### src/rtl/reception_dispatcher.sv
// rtl/reception_dispatcher.sv - in-order patient request queue dispatching to N_DOC doctors
// with per-doctor consultation countdown timers and early release.
module reception_dispatcher #(
   parameter int N_DOC       = 4,
   parameter int CONSULT_CYC = 10,
   parameter int QDEPTH      = 8,
   parameter int TOKW        = 8,
   localparam int DW         = $clog2(N_DOC)
) (
   input  logic                      clk,
   input  logic                      rst,
   input  logic                      req_valid,
   input  logic                      req_any,
   input  logic [DW-1:0]             req_doc,
   output logic                      req_ready,
   output logic                      ack_valid,
   output logic [TOKW-1:0]           ack_token,
   output logic                      msg_valid,
   output logic [DW-1:0]             msg_doc,
   output logic [TOKW-1:0]           msg_token,
   input  logic [N_DOC-1:0]          doc_release,
   output logic [N_DOC-1:0]          doc_busy,
   output logic [$clog2(QDEPTH):0]   q_count
);

   localparam int QW = $clog2(QDEPTH);
   localparam int TW = $clog2(CONSULT_CYC + 1);
   localparam logic [DW:0] NDOC_W = (DW + 1)'(N_DOC);

   logic            q_any [QDEPTH];
   logic [DW-1:0]   q_doc [QDEPTH];
   logic [TOKW-1:0] q_tok [QDEPTH];
   logic [QW-1:0]   head, tail;
   logic [QW:0]     count;
   logic [TOKW-1:0] token;
   logic [TW-1:0]   timer [N_DOC];

   logic [N_DOC-1:0] free;
   logic             full, push, pop, req_any_n;
   logic             head_any, any_ok;
   logic [DW-1:0]    head_doc, any_sel, sel_doc;

   assign full      = (count == (QW + 1)'(QDEPTH));
   assign req_ready = ~full & ~rst;
   assign push      = req_valid & req_ready;
   // Out-of-range doctor indices fall back to "any doctor".
   assign req_any_n = req_any | ({1'b0, req_doc} >= NDOC_W);
   assign q_count   = count;
   assign doc_busy  = ~free;

   assign head_any = q_any[head];
   assign head_doc = q_doc[head];

   always_comb begin
      any_sel = '0;
      any_ok  = 1'b0;
      for (int i = N_DOC - 1; i >= 0; i--) begin
         free[i] = (timer[i] == '0);
         if (timer[i] == '0) begin
            any_sel = DW'(i);
            any_ok  = 1'b1;
         end
      end
   end

   // Only the head is eligible: head-of-line blocking is deliberate.
   assign pop     = (count != '0) & (head_any ? any_ok : free[head_doc]);
   assign sel_doc = head_any ? any_sel : head_doc;

   always_ff @(posedge clk) begin
      if (rst) begin
         head      <= '0;
         tail      <= '0;
         count     <= '0;
         token     <= '0;
         ack_valid <= 1'b0;
         ack_token <= '0;
         msg_valid <= 1'b0;
         msg_doc   <= '0;
         msg_token <= '0;
         for (int i = 0; i < N_DOC; i++) timer[i] <= '0;
      end else begin
         ack_valid <= push;
         if (push) begin
            q_any[tail] <= req_any_n;
            q_doc[tail] <= req_doc;
            q_tok[tail] <= token;
            tail        <= tail + 1'b1;
            token       <= token + 1'b1;
            ack_token   <= token;
         end

         msg_valid <= pop;
         if (pop) begin
            head      <= head + 1'b1;
            msg_doc   <= sel_doc;
            msg_token <= q_tok[head];
         end

         count <= count + {{QW{1'b0}}, push} - {{QW{1'b0}}, pop};

         // A dispatch only targets a free doctor, so it never collides with a useful release.
         for (int i = 0; i < N_DOC; i++) begin
            if (pop && sel_doc == DW'(i))
               timer[i] <= TW'(CONSULT_CYC);
            else if (doc_release[i])
               timer[i] <= '0;
            else if (timer[i] != '0)
               timer[i] <= timer[i] - 1'b1;
         end
      end
   end

endmodule

### config.mk
export PLATFORM = asap7
export DESIGN_NAME = reception_dispatcher
export DESIGN_NICKNAME = d
export VERILOG_FILES = /design/src/rtl/reception_dispatcher.sv
export SDC_FILE = /design/constraint.sdc
export NUM_CORES = 1
export LEC_CHECK = 0
export ABC_AREA = 0
export BUFFER_PORTS_ARGS = -buffer_cell BUFx2_ASAP7_75t_R
export CAP_MARGIN = 20
export CORE_AREA = 1 1 18.6 11.8
export CORNER = WC
export DETAILED_ROUTE_END_ITERATION = 8
export DIE_AREA = 0 0 19.6 12.8
export PLACE_DENSITY = 0.74
export SYNTH_ARGS = -nofsm -noshare
export SYNTH_HDL_FRONTEND = slang
export SYNTH_SLANG_ARGS = --single-unit
### constraint.sdc
# times in ps, capacitances in fF
create_clock -name clk -period 740 [get_ports clk]
set_input_delay 111 -clock clk [delete_from_list [all_inputs] [get_ports clk]]
set_output_delay 111 -clock clk [all_outputs]
set_load 5 [all_outputs]
== After elaboration in Yosys (flattened, before gate mapping) ==
Memories as Yosys holds them, arrays and structs flattened. A register that Yosys moved wholly into a read port is not among the register bits.
Cells that the tools add are included.
Word-level totals
  flip-flop bits (word level): 30
  word-level logic and storage cells: 139
  output and inout port bits: 29
  memories kept: 4
  input port bits: 10
  bits in writable memories: 104
Operators by class
  mux-type cells: 81
  magnitude comparators: 1
  add/subtract/negate cells: 9
  equality and inequality tests: 4
  bitwise logic cells: 18
  reduce and logical (&&, ||, !) cells: 14
Memory list
  q_tok: depth 8, bits a word 8, rd ports 1, clocked after Yosys merged registers in 1, write ports 1, line 32  | logic [TOKW-1:0] q_tok [QDEPTH];
  q_doc: depth 8, bits a word 2, rd ports 1, clocked after Yosys merged registers in 1, write ports 1, line 31  | logic [DW-1:0] q_doc [QDEPTH];
  timer: depth 4, bits a word 4, rd ports 4, clocked after Yosys merged registers in 0, write ports 4, line 36  | logic [TW-1:0] timer [N_DOC];
  q_any: depth 8, bits a word 1, rd ports 1, clocked after Yosys merged registers in 1, write ports 1, line 30  | logic q_any [QDEPTH];
Operator list (count)
  $mux W1: 59
  $mux W4: 12
  $reduce_bool A4 Y1: 5
  $logic_not A4 Y1: 4
  $sub A4 B1 Y4 const B: 4
  $mux W3: 4
  $or A1 B1 Y1: 12
  $mux W2: 5
  $add A8 B1 Y8 const B: 1
  $add A3 B1 Y3 const B: 2
  $add A4 B1 Y4: 1
  $eq A2 B2 Y1 const B: 2
  $eq A4 B4 Y1 const B: 1
  $logic_and A1 B1 Y1: 4
  $not A4 Y4: 1
  $sub A4 B1 Y4: 1
  $and A1 B1 Y1: 3
  $lt A2 B3 Y1 const B: 1
  $bmux W1 S2: 1
  $eq A2 B1 Y1 const B: 1
  $logic_not A2 Y1: 1
  $not A1 Y1: 2

== Depth between registers and ports, before layout ==
Gate-level depths: netlist of run 1.
  word-level depth: 14
  mapped depth: 15
  gate-level depth less buffers: 13

== Least setup slack after synthesis of run 1 ==
No wires, ideal clock.
  path kind: flip-flop to flip-flop
  start point: register with a tool-made name
  end point: register count[2] (netlist: q_count[2])
  period minus slack after synthesis: 679.3 ps
  arrival time: 651.1 ps
  cell stages (with the launch flop): 16
  library setup time: 28.1 ps
  setup slack: 60.7 ps
  required time: 711.9 ps
  buffers on the path: 3
  cell sequence: DFFHQNx1 -> BUFx6f -> NAND2x1 -> OA211x2 -> OR3x1 -> BUFx3 -> AOI21x1 -> OA33x2 -> AND3x1 -> BUFx6f -> NOR2x1 -> OR2x2 -> FAx1 -> XNOR2x2 -> XNOR2x2 -> AND2x2
RTL lines
  end signal, assigned: line 100  | count <= count + {{QW{1'b0}}, push} - {{QW{1'b0}}, pop};
  end, declared: line 34  | logic [QW:0] count;

==> results of run 1 <==
sequential cells by signal (all words and copies together), names as in the netlist, named ones only:
name	cells
q_tok	64
q_doc	16
timer	16
ack_token	8
msg_token	8
q_any	8
token	8
q_count	4
head	3
tail	3
msg_doc	2
ack_valid	1
msg_valid	1
metal layers:
| layer | vias to the layer above | share of wire | GRT usage |
|---|---|---|---|
| M1 | 2652 | - | - |
| M2 | 3681 | 0.45 | 0.254 |
| M3 | 418 | 0.42 | 0.163 |
| M4 | 34 | 0.13 | 0.0395 |
| M5 | 0 | 0.0093 | 0.0169 |
| M6 | 0 | 0 | 0 |
| M7 | - | 0 | 0 |
layout by cell type (no fill, tap or decap), types with 3 or more instances in the layout:
cell | Yosys | final
DFFHQNx1_ASAP7_75t_R | 145 | 144
OR3x1_ASAP7_75t_R | 35 | 35
INVx1_ASAP7_75t_R | 98 | 98
BUFx2_ASAP7_75t_R | 43 | 49
OR2x2_ASAP7_75t_R | 9 | 9
OR4x1_ASAP7_75t_R | 13 | 13
AND3x1_ASAP7_75t_R | 25 | 25
AND2x2_ASAP7_75t_R | 30 | 30
BUFx4f_ASAP7_75t_R | 2 | 6
AND4x1_ASAP7_75t_R | 4 | 4
OA211x2_ASAP7_75t_R | 55 | 55
XNOR2x2_ASAP7_75t_R | 7 | 7
XOR2x2_ASAP7_75t_R | 3 | 3
AO21x1_ASAP7_75t_R | 65 | 65
OA21x2_ASAP7_75t_R | 79 | 79
BUFx10_ASAP7_75t_R | 0 | 18
NOR2x1_ASAP7_75t_R | 21 | 21
AOI21x1_ASAP7_75t_R | 15 | 15
NAND2x1_ASAP7_75t_R | 108 | 108
layout make-up:
cell class	instances	area, sq um
clock buffers	30	5.57
repair buffers	49	3.70
fillers	914	77.9
flip-flops and latches	145	42.3
multi-input cells	491	48.7
well taps	78	2.27
inverters	100	4.40
cell families after synthesis:
group,count (synthesis),share of synthesized area
AOI/OAI and AO/OA,228,0.239
xor gates and xnor gates,11,0.0176
adders and majority gates,1,0.00202
buffers and inverters,170,0.0997
DFF,145,0.419
and+or+nand+nor,251,0.223
synthesized netlist by cell type, drive strengths merged, types with 8 or more instances:
cell    count  area [sq um]
AND3       25          2.19
OR2         9         0.787
AOI21      15          1.75
INV       100          4.40
XNOR2       8          1.30
OA21       79          8.06
OR4        13          1.33
AO21       66          5.79
NOR2       21          1.84
OR3        36          3.16
OA211      55          6.42
BUF        70          5.67
DFFHQN    145          42.3
NAND2     109          9.59
AND2       30          2.62
through the flow:
step | area, sq um | total power, mW | hold WS, ps | cells
3_3_place_gp | 101 | 0.680 | 80.9 | 863
3_5_place_dp | 101 | 0.686 | 81.6 | 863
2_1_floorplan | 101 | 0.661 | 79.0 | 806
4_1_cts | 107 | 0.870 | 21.6 | 893
6_report | 107 | 0.869 | 25.7 | 893
5_1_grt | 107 | 0.899 | 19.7 | 893
where the power goes:
group / switching (mW) / total [mW] / internal [mW]
sequential: 0.0380 / 0.301 / 0.263
combinational: 0.188 / 0.382 / 0.193
clock: 0.0664 / 0.185 / 0.119
total: 0.292 / 0.869 / 0.575
worst max-delay path: stages (launching register included):
cell and delay, ps:
DFFHQNx1_ASAP7_75t_R 106, INVx1_ASAP7_75t_R 48, OA211x2_ASAP7_75t_R 66, OR3x1_ASAP7_75t_R 86, NAND3x1_ASAP7_75t_R 50, AO33x2_ASAP7_75t_R 64, OA21x2_ASAP7_75t_R 40, NOR2x1_ASAP7_75t_R 18
OR2x2_ASAP7_75t_R 42, FAx1_ASAP7_75t_R 38, XNOR2x2_ASAP7_75t_R 66, XNOR2x2_ASAP7_75t_R 43, AND2x2_ASAP7_75t_R 28
path summary, 6_finish.rpt:
kind / depth (start not counted) / to / slack, ps
worst max-delay path: 12 / q_count[2] / 23
worst min-delay path: 3 / timer[0][2] / 26
worst max register to register: 12 / q_count[2] / 23
worst min register to register: 1 / q_tok[4][0] / 82
==> impl_summary.txt, run 1 <==
----------------------------------------------------
[GRT]
  Number of global-route vias before repair ... around 6,000
  Wire length of the first global-routing pass ... 3070 um
  Global-route congestion overflow total ... 0
  Largest net degree at the start of global routing ... 43
  Gr usage total ... 0.0960

[Logic synthesis]
  Prevailing post-synth register cell ... DFFHQNx1_ASAP7_75t_R
  Mean instance size in the synthesized netlist ... between 0.1 and 0.15 sq um
  Flip-flop and latch count after synthesis ... between 100 and 150
  Yosys warns ... 1
  Post-Synthesis Net Count ... slightly above 800
  Proportion of synthesized flip-flops having asynchronous set or reset ... 0
  Register area share after synthesis ... 0.419
  Area of the mapped netlist ... ~100 sq um
  Post-Syn Instances ... roughly 810
  Count of different cell masters after synthesis ... 38

[Clock network]
  Total CTS buffers ... 17
  Source-to-sink clock delay at the later pin of the worst-skew pair ... roughly 120 ps
  Root buf cell ... BUFx4_ASAP7_75t_R
  TritonCTS clock tree ... built
  Number of sinks on the clock net ... about 150
  Number of hold-repair buffers added at the cts stage ... 0
  Post-CTS setup buffer count ... 0
  H-tree depth ... 4
  Worst-case clock buffer depth ... 2
  Clock-pin slew reported for the worst setup and hold paths after clock tree synthesis ... about 22 ps
  Resized Gates After CTS ... 0

[Drt]
  Pre-Repair DR Iteration Count ... 4
  Routed length per instance ... 2.16 um
  Residual DRC count ... 0
  Total routed wire length on the M2 layer ... roughly 860 um
  DRC violation total after the first TritonRoute iteration ... about 180
  Total length of routed M3 wires ... a little over 800 um
  Via density per instance ... 7.60
  Final Routed Wirelength ... between 1500 and 2000 um
  Vias post-DR ... approximately 6,800
  Residual antenna-violating net count after detailed routing ... 0
  Wire length on M4 ... 241 um

[STA]
  Layout Skew ... roughly 8.5 ps
  Total count of max-transition violations in the final report ... 0
  Ratio of final minimum period to clock period ... 0.969
  Setup TNS after final layout ... 0 ps
  Number of endpoints with negative hold slack in the final report ... 0
  Rel. slew slack ... 0.279
  Tightest Pin Transition ... about 230 ps
  RSZ-0062 raised after global routing ... no
  Setup slack after layout ... roughly 23 ps
  F_max ... roughly 1.4 GHz
  Final critical-path required period ... ~720 ps
  Final number of setup-violating endpoints ... 0

[Finish]
  # diodes ... 0
  Proportion of layout cells with a drive suffix above 1 ... 0.334
  Synth-to-Final Area Change ... 5.85%
  Final core utilization ... 0.579
  Final Net Count ... 815

[Pwr]
  Static leakage ... roughly 1300 nW
  Max rail drop VDD ... about 3000 uV
  Pwr dens ... around 8000 nW/um^2

[Floorplan]
  Die width ... around 20 um
  Number of ports placed on the die boundary ... 39
  Initial Util ... 0.547
  Row cnt ... 39
  Die height ... 12.8 um
  Die Outline Area ... between 200 and 300 sq um
  Placeable Area ... ~180 sq um

[Place]
  Post-detailed-placement half-perimeter wirelength ... between 1000 and 1500 um
  Routability congestion estimate from global placement ... approximately 0.57
  Count of buffers inserted at the top-level ports ... 38
  Post-place setup slack ... 30.0 ps

[Hold path]
  Worst hold path startpoint ... doc_release[0]
  Path type of the worst min-delay path ... primary input to register

[Worst setup path]
  Kind of end point of the critical path ... register
  Critical Path Fanout Max ... 9
  Critical setup path kind ... register to register
  WP data arrival ... 819 ps
  Data required time of the critical path ... between 800 and 900 ps
  Critical Path Start Type ... register

[Flow run]
  Max-cap violations ... 0

[Status]
  Outcome ... finished clean

----------------------------------------------------
Power figures use the tool's default switching activity.
==> run 2: changes to the inputs <==
--- a/config.mk
+++ b/config.mk
@@ -13,6 +13,7 @@
 export DETAILED_ROUTE_END_ITERATION = 8
 export DIE_AREA = 0 0 19.6 12.8
 export PLACE_DENSITY = 0.74
+export SKIP_LAST_GASP = 1
 export SYNTH_ARGS = -nofsm -noshare
 export SYNTH_HDL_FRONTEND = slang
 export SYNTH_SLANG_ARGS = --single-unit
==> constraint.sdc (replaced) <==
# times in ps, capacitances in fF
create_clock -name clk -period 930 [get_ports clk]
set_input_delay 139.5 -clock clk [delete_from_list [all_inputs] [get_ports clk]]
set_output_delay 139.5 -clock clk [all_outputs]
set_load 5 [all_outputs]
==> impl_summary.txt, run 2 (synthesis gave the netlist of run 1 again) <==
----------------------------------------------------
[Status]
  Outcome ... finished clean (unchanged)

[Finish]
  Final instance count without filler cells ... 889 (was 893)
  Final-layout fill cell count ... 937 (was 914)
  Register containing the most flip-flops in the final layout ... q_tok (unchanged)
  Biggest regs ... q_tok x64, q_doc x16, timer x16 (unchanged)
  # diodes ... 0 (unchanged)
  Final Net Count ... 810 (was 815)
  Proportion of layout cells with a drive suffix above 1 ... 0.330 (was 0.334)
  Final core utilization ... 0.573 (was 0.579)
  Number of flip-flops under the largest register name ... 64 (unchanged)
  Multi-input gate area ... 48.7 sq um (unchanged)
  Total non-filler cell area in the finished layout ... 106 sq um (was 107 sq um)
  Most common library cell in the layout ignoring fill and taps ... DFFHQNx1_ASAP7_75t_R (unchanged)
  Flip-flop and latch area ... 42.3 sq um (unchanged)
  Synth-to-Final Area Change ... 4.88% (was 5.85%)
  Commonest non-fill, non-tap cells in the layout ... 144 x DFFHQNx1_ASAP7_75t_R, 108 x NAND2x1_ASAP7_75t_R, 98 x INVx1_ASAP7_75t_R, 79 x OA21x2_ASAP7_75t_R, 65 x AO21x1_ASAP7_75t_R (unchanged)

[Drt]
  Wire length on M4 ... 235 um (was 241 um)
  Total routed wire length on the M2 layer ... 881 um (was 858 um)
  Residual DRC count ... 0 (unchanged)
  Vias post-DR ... 6,829 (was 6,785)
  Total length of routed M3 wires ... 828 um (was 808 um)
  Final Routed Wirelength ... 1970 um (was 1930 um)
  Pre-Repair DR Iteration Count ... 4 (unchanged)
  DRC violation total after the first TritonRoute iteration ... 183 (was 179)
  Via density per instance ... 7.68 (was 7.60)
  Residual antenna-violating net count after detailed routing ... 0 (unchanged)
  Routed length per instance ... 2.22 um (was 2.16 um)

[STA]
  Tightest Pin Transition ... 254 ps (was 231 ps)
  Total count of max-transition violations in the final report ... 0 (unchanged)
  F_max ... 1.24 GHz (was 1.39 GHz)
  Ratio of final minimum period to clock period ... 0.867 (was 0.969)
  Setup TNS after final layout ... 0 ps (unchanged)
  Final number of setup-violating endpoints ... 0 (unchanged)
  Number of endpoints with negative hold slack in the final report ... 0 (unchanged)
  Layout Skew ... 7.57 ps (was 8.46 ps)
  Rel. slew slack ... 0.207 (was 0.279)
  RSZ-0062 raised after global routing ... no (unchanged)
  Final critical-path required period ... 806 ps (was 717 ps)

[Place]
  Routability congestion estimate from global placement ... 0.585 (was 0.565)
  Placed instance area ... 101 sq um (about the same)
  Count of buffers inserted at the top-level ports ... 38 (unchanged)
  Cell count after placement ... 858 (was 863)
  Post-detailed-placement half-perimeter wirelength ... 1400 um (was 1360 um)

[Worst setup path]
  CP max stage cell ... DFFHQNx1_ASAP7_75t_R (unchanged)
  Kind of end point of the critical path ... register (unchanged)
  Max incr delay on CP ... 185 ps (was 106 ps)
  WP data arrival ... 908 ps (was 819 ps)
  Cell Chain, Critical Path ... NAND2x1 > OA211x2 > OR3x1 > AOI21x1 > OA33x2 > AND3x1 > NOR2x1 > OR2x2 > FAx1 > XNOR2x2 > XNOR2x2 > AND2x2 (was INVx1 > OA211x2 > OR3x1 > NAND3x1 > AO33x2 > OA21x2 > NOR2x1 > OR2x2 > FAx1 > XNOR2x2 > XNOR2x2 > AND2x2)
  Crit path top cell by count ... XNOR2x2_ASAP7_75t_R (unchanged)
  Critical Path Fanout Max ... 22 (was 9)
  Critical setup path kind ... register to register (unchanged)
  Data required time of the critical path ... 1032 ps (was 842 ps)
  Critical Path Start Type ... register (unchanged)

[Clock network]
  Root buf cell ... BUFx4_ASAP7_75t_R (unchanged)
  Clock-pin slew reported for the worst setup and hold paths after clock tree synthesis ... 23 ps (was 22 ps)
  Post-CTS setup buffer count ... 0 (unchanged)
  Number of hold-repair buffers added at the cts stage ... 0 (unchanged)
  Total CTS buffers ... 17 (unchanged)
  Source-to-sink clock delay at the later pin of the worst-skew pair ... 124 ps (was 125 ps)
  Resized Gates After CTS ... 0 (unchanged)
  Worst-case clock buffer depth ... 2 (unchanged)
  Number of sinks on the clock net ... 145 (unchanged)
  H-tree depth ... 4 (unchanged)
  TritonCTS clock tree ... built (unchanged)

[Hold path]
  Path type of the worst min-delay path ... primary input to register (unchanged)

[Floorplan]
  Placeable Area ... 185 sq um (unchanged)
  Row cnt ... 39 (unchanged)
  Number of ports placed on the die boundary ... 39 (unchanged)
  Die width ... 19.6 um (unchanged)
  Die Outline Area ... 251 sq um (unchanged)
  Initial Util ... 0.547 (unchanged)
  Die height ... 12.8 um (unchanged)

[GRT]
  GR Layer Usage M2 ... 0.262 (was 0.254)
  Gr usage total ... 0.0974 (was 0.0960)
  Grt M4 use ... 0.0317 (was 0.0395)
  Busiest layer in global routing ... M2 (unchanged)
  Global-route congestion overflow total ... 0 (unchanged)
  Largest net degree at the start of global routing ... 44 (was 43)
  Number of global-route vias before repair ... 5,966 (was 6,035)
  GR Layer Usage M3 ... 0.165 (was 0.163)
  Wire length of the first global-routing pass ... 3080 um (was 3070 um)

[Pwr]
  Static leakage ... 1290 nW (was 1310 nW)
  Pwr dens ... 6380 nW/um^2 (was 8120 nW/um^2)
  Max rail drop VDD ... 2020 uV (was 2920 uV)
  Final total power ... 0.676 mW (was 0.869 mW)

[Flow run]
  Max-cap violations ... 0 (unchanged)

----------------------------------------------------
-- run 2: cell count changes in the layout (fill, tap and decap cells not counted), sizes merged --
cell	change
INV	+2
BUF	-6
-- run 2: cell type report --
type / count / area share
multi-input cells: 491 / 0.459
well taps: 78 / 0.0215
flip-flops and latches: 145 / 0.399
clock inverters: 2 / 0.00138
repair buffers: 44 / 0.0303
clock buffers: 29 / 0.0467
inverters: 100 / 0.0416
-- run 2: critical path, delay by kind of cell (launching register included) --
family          cells  cell delay [ps]
compound gates      3              168
xor+xnor            2              106
fa+ha+maj           1               35
flops               1              185
simple gates        6              287
-- run 2: report_power, final --
group	total, mW	internal, mW	leakage (nW)	switching [mW]
logic	0.296	0.152	760	0.144
registers	0.243	0.209	428	0.0334
clock network	0.137	0.0838	100	0.0530
-- run 2: per-layer routing --
metal | share of wire | vias up
M7 | 0 | -
M6 | 0 | 0
M5 | 0.014 | 2
M4 | 0.12 | 31
M3 | 0.42 | 410
M2 | 0.45 | 3744
M1 | - | 2642
-- run 2: final timing paths --
path | from | to | slack, ps | depth (start not counted)
min | doc_release[2] | timer[2][2] | 54 | 3
max | register | q_count[2] | 124 | 12
min reg2reg | q_tok[2][0] | q_tok[2][0] | 82 | 1
max reg2reg | register | q_count[2] | 124 | 12
-- run 2: stage by stage --
| stage | hold WS, ps | setup WS, ps |
|---|---|---|
| after floorplan | 79.0 | 251 |
| after global placement | 80.5 | 145 |
| after detailed placement | 82.0 | 127 |
| after CTS | 51.3 | 125 |
| after global routing | 48.2 | 91.4 |
| final | 53.8 | 124 |
==> run 3: changes to the inputs <==
--- a/config.mk
+++ b/config.mk
@@ -8,11 +8,13 @@
 export ABC_AREA = 0
 export BUFFER_PORTS_ARGS = -buffer_cell BUFx2_ASAP7_75t_R
 export CAP_MARGIN = 20
-export CORE_AREA = 1 1 18.6 11.8
+export CELL_PAD_IN_SITES_DETAIL_PLACEMENT = 1
+export CELL_PAD_IN_SITES_GLOBAL_PLACEMENT = 1
+export CORE_AREA = 1 1 19 12
 export CORNER = WC
 export DETAILED_ROUTE_END_ITERATION = 8
-export DIE_AREA = 0 0 19.6 12.8
-export PLACE_DENSITY = 0.74
+export DIE_AREA = 0 0 20 13
+export PLACE_DENSITY_LB_ADDON = 0.1
 export SKIP_LAST_GASP = 1
 export SYNTH_ARGS = -nofsm -noshare
 export SYNTH_HDL_FRONTEND = slang
==> impl_summary.txt, run 3 (synthesis gave the netlist of run 1 again) <==
----------------------------------------------------
[Worst setup path]
  Kind of end point of the critical path ... register (unchanged)
  Critical Path Start Type ... register (unchanged)
  Data required time of the critical path ... 1031 ps (was 1032 ps)
  CP max stage cell ... DFFHQNx1_ASAP7_75t_R (unchanged)
  Max incr delay on CP ... 191 ps (was 185 ps)
  Cell Chain, Critical Path ... NAND2x1 > OA211x2 > OR3x1 > AOI21x1 > OA33x2 > AND3x1 > NOR2x1 > OR2x2 > FAx1 > XNOR2x2 > XNOR2x2 > AND2x2 (unchanged)
  Critical setup path kind ... register to register (unchanged)
  Crit path top cell by count ... XNOR2x2_ASAP7_75t_R (unchanged)
  WP data arrival ... 924 ps (was 908 ps)
  Critical Path Fanout Max ... 22 (unchanged)

[Pwr]
  Sequential Power Share ... 0.357 (was 0.359)
  Combinational group share of total power ... 0.440 (was 0.438)
  Clock power frac ... 0.203 (about the same)
  Max rail drop VDD ... 2540 uV (was 2020 uV)
  Net switching fraction of the power ... 0.345 (was 0.341)
  Static leakage ... 1290 nW (about the same)
  Psw ... 0.235 mW (was 0.230 mW)
  Internal power contribution ... 0.446 mW (was 0.444 mW)
  Final total power ... 0.682 mW (was 0.676 mW)
  Pwr dens ... 6420 nW/um^2 (was 6380 nW/um^2)

[Place]
  Routability congestion estimate from global placement ... 0.575 (was 0.585)
  Count of buffers inserted at the top-level ports ... 38 (unchanged)
  Post-detailed-placement half-perimeter wirelength ... 1480 um (was 1400 um)

[Drt]
  Via density per instance ... 7.59 (was 7.68)
  Residual DRC count ... 0 (unchanged)
  Residual antenna-violating net count after detailed routing ... 0 (unchanged)
  Pre-Repair DR Iteration Count ... 5 (was 4)
  Final Routed Wirelength ... 2070 um (was 1970 um)
  Routed length per instance ... 2.33 um (was 2.22 um)
  Vias post-DR ... 6,773 (was 6,829)
  DRC violation total after the first TritonRoute iteration ... 144 (was 183)

[Hold path]
  Path type of the worst min-delay path ... primary input to register (unchanged)
  Worst hold path startpoint ... doc_release[3] (was doc_release[2])

[Finish]
  Most common library cell in the layout ignoring fill and taps ... DFFHQNx1_ASAP7_75t_R (unchanged)
  Register containing the most flip-flops in the final layout ... q_tok (unchanged)
  Commonest non-fill, non-tap cells in the layout ... 144 x DFFHQNx1_ASAP7_75t_R, 108 x NAND2x1_ASAP7_75t_R, 98 x INVx1_ASAP7_75t_R, 79 x OA21x2_ASAP7_75t_R, 65 x AO21x1_ASAP7_75t_R (unchanged)
  Synth-to-Final Area Change ... 5.07% (was 4.88%)
  Final Net Count ... 811 (was 810)
  Number of flip-flops under the largest register name ... 64 (unchanged)
  Proportion of layout cells with a drive suffix above 1 ... 0.331 (was 0.330)
  Biggest regs ... q_tok x64, q_doc x16, timer x16 (unchanged)
  # diodes ... 0 (unchanged)
  Final-layout fill cell count ... 1,343 (was 937)

[GRT]
  Wire length of the first global-routing pass ... 3280 um (was 3080 um)
  Largest net degree at the start of global routing ... 48 (was 44)
  Number of global-route vias before repair ... 6,288 (was 5,966)
  Gr usage total ... 0.100 (was 0.0974)
  Global-route congestion overflow total ... 0 (unchanged)

[STA]
  Rel. slew slack ... 0.156 (was 0.207)
  Tightest Pin Transition ... 270 ps (was 254 ps)
  Final number of setup-violating endpoints ... 0 (unchanged)
  Number of endpoints with negative hold slack in the final report ... 0 (unchanged)
  Final critical-path required period ... 823 ps (was 806 ps)
  Total count of max-transition violations in the final report ... 0 (unchanged)
  RSZ-0062 raised after global routing ... no (unchanged)
  Ratio of final minimum period to clock period ... 0.885 (was 0.867)
  Layout Skew ... 8.47 ps (was 7.57 ps)
  F_max ... 1.22 GHz (was 1.24 GHz)
  Setup TNS after final layout ... 0 ps (unchanged)

[Clock network]
  Total CTS buffers ... 17 (unchanged)
  H-tree depth ... 4 (unchanged)
  Root buf cell ... BUFx4_ASAP7_75t_R (unchanged)
  Number of sinks on the clock net ... 145 (unchanged)
  Worst-case clock buffer depth ... 2 (unchanged)
  Resized Gates After CTS ... 0 (unchanged)
  TritonCTS clock tree ... built (unchanged)
  Number of hold-repair buffers added at the cts stage ... 0 (unchanged)
  Source-to-sink clock delay at the later pin of the worst-skew pair ... 125 ps (was 124 ps)
  Clock-pin slew reported for the worst setup and hold paths after clock tree synthesis ... 23 ps (about the same)
  Post-CTS setup buffer count ... 0 (unchanged)

[Floorplan]
  Placeable Area ... 194 sq um (was 185 sq um)
  Number of ports placed on the die boundary ... 39 (unchanged)
  Die Outline Area ... 260 sq um (was 251 sq um)
  Initial Util ... 0.522 (was 0.547)
  Die width ... 20 um (was 19.6 um)
  Die height ... 13 um (was 12.8 um)
  Row cnt ... 40 (was 39)

[Status]
  Outcome ... finished clean (unchanged)

[Flow run]
  Max-cap violations ... 0 (unchanged)

----------------------------------------------------
[run 3: cell type report]
class                   instances  area [sq um]  area share
clock buffers                  29          5.00      0.0471
clock inverters                 2         0.146     0.00137
inverters                     100          4.40      0.0415
multi-input cells             491          48.7       0.458
flip-flops and latches        145          42.3       0.399
well taps                      80          2.33      0.0220
repair buffers                 45          3.28      0.0309
[run 3: critical path, delay by kind of cell, from the launching register on]
family	cells	cell delay, ps
xor gates and xnor gates	2	107
AOI/OAI and AO/OA	3	170
and+or+nand+nor	6	292
adders and majority gates	1	34
DFF	1	191
[run 3: power by group through the flow]
stage,logic (mW),registers (mW),clock network (mW)
floorplan,0.292,0.234,0
finish,0.300,0.244,0.138
CTS,0.300,0.244,0.140
detailed placement,0.299,0.248,0
global route,0.316,0.246,0.145
global placement,0.293,0.247,0
[run 3: metal layers]
| layer | track usage | routed length (um) | vias to the layer above |
|---|---|---|---|
| M7 | 0 | 0 | - |
| M6 | 0 | 0 | 0 |
| M5 | 0.0173 | 22 | 0 |
| M4 | 0.0267 | 136 | 29 |
| M3 | 0.176 | 886 | 298 |
| M2 | 0.270 | 1030 | 3801 |
| M1 | - | - | 2645 |
[run 3: path summary, 6_finish.rpt]
check	to	slack (ps)	cells after the start
worst min-delay path	timer[3][1]	52	3
worst min register to register	q_tok[6][0]	82	1
worst max-delay path	q_count[2]	107	12
worst max register to register	q_count[2]	107	12
[run 3: stage by stage]
stage	instance area [sq um]	cells	utilization	setup slack, ps	hold slack (ps)
5_1_grt	106	892	0.548	71.7	47.3
6_report	106	892	0.548	107	51.9
2_1_floorplan	101	806	-	251	79.0
4_1_cts	106	892	0.548	110	49.0
3_5_place_dp	101	861	0.522	113	82.0
3_3_place_gp	101	861	0.522	138	80.8
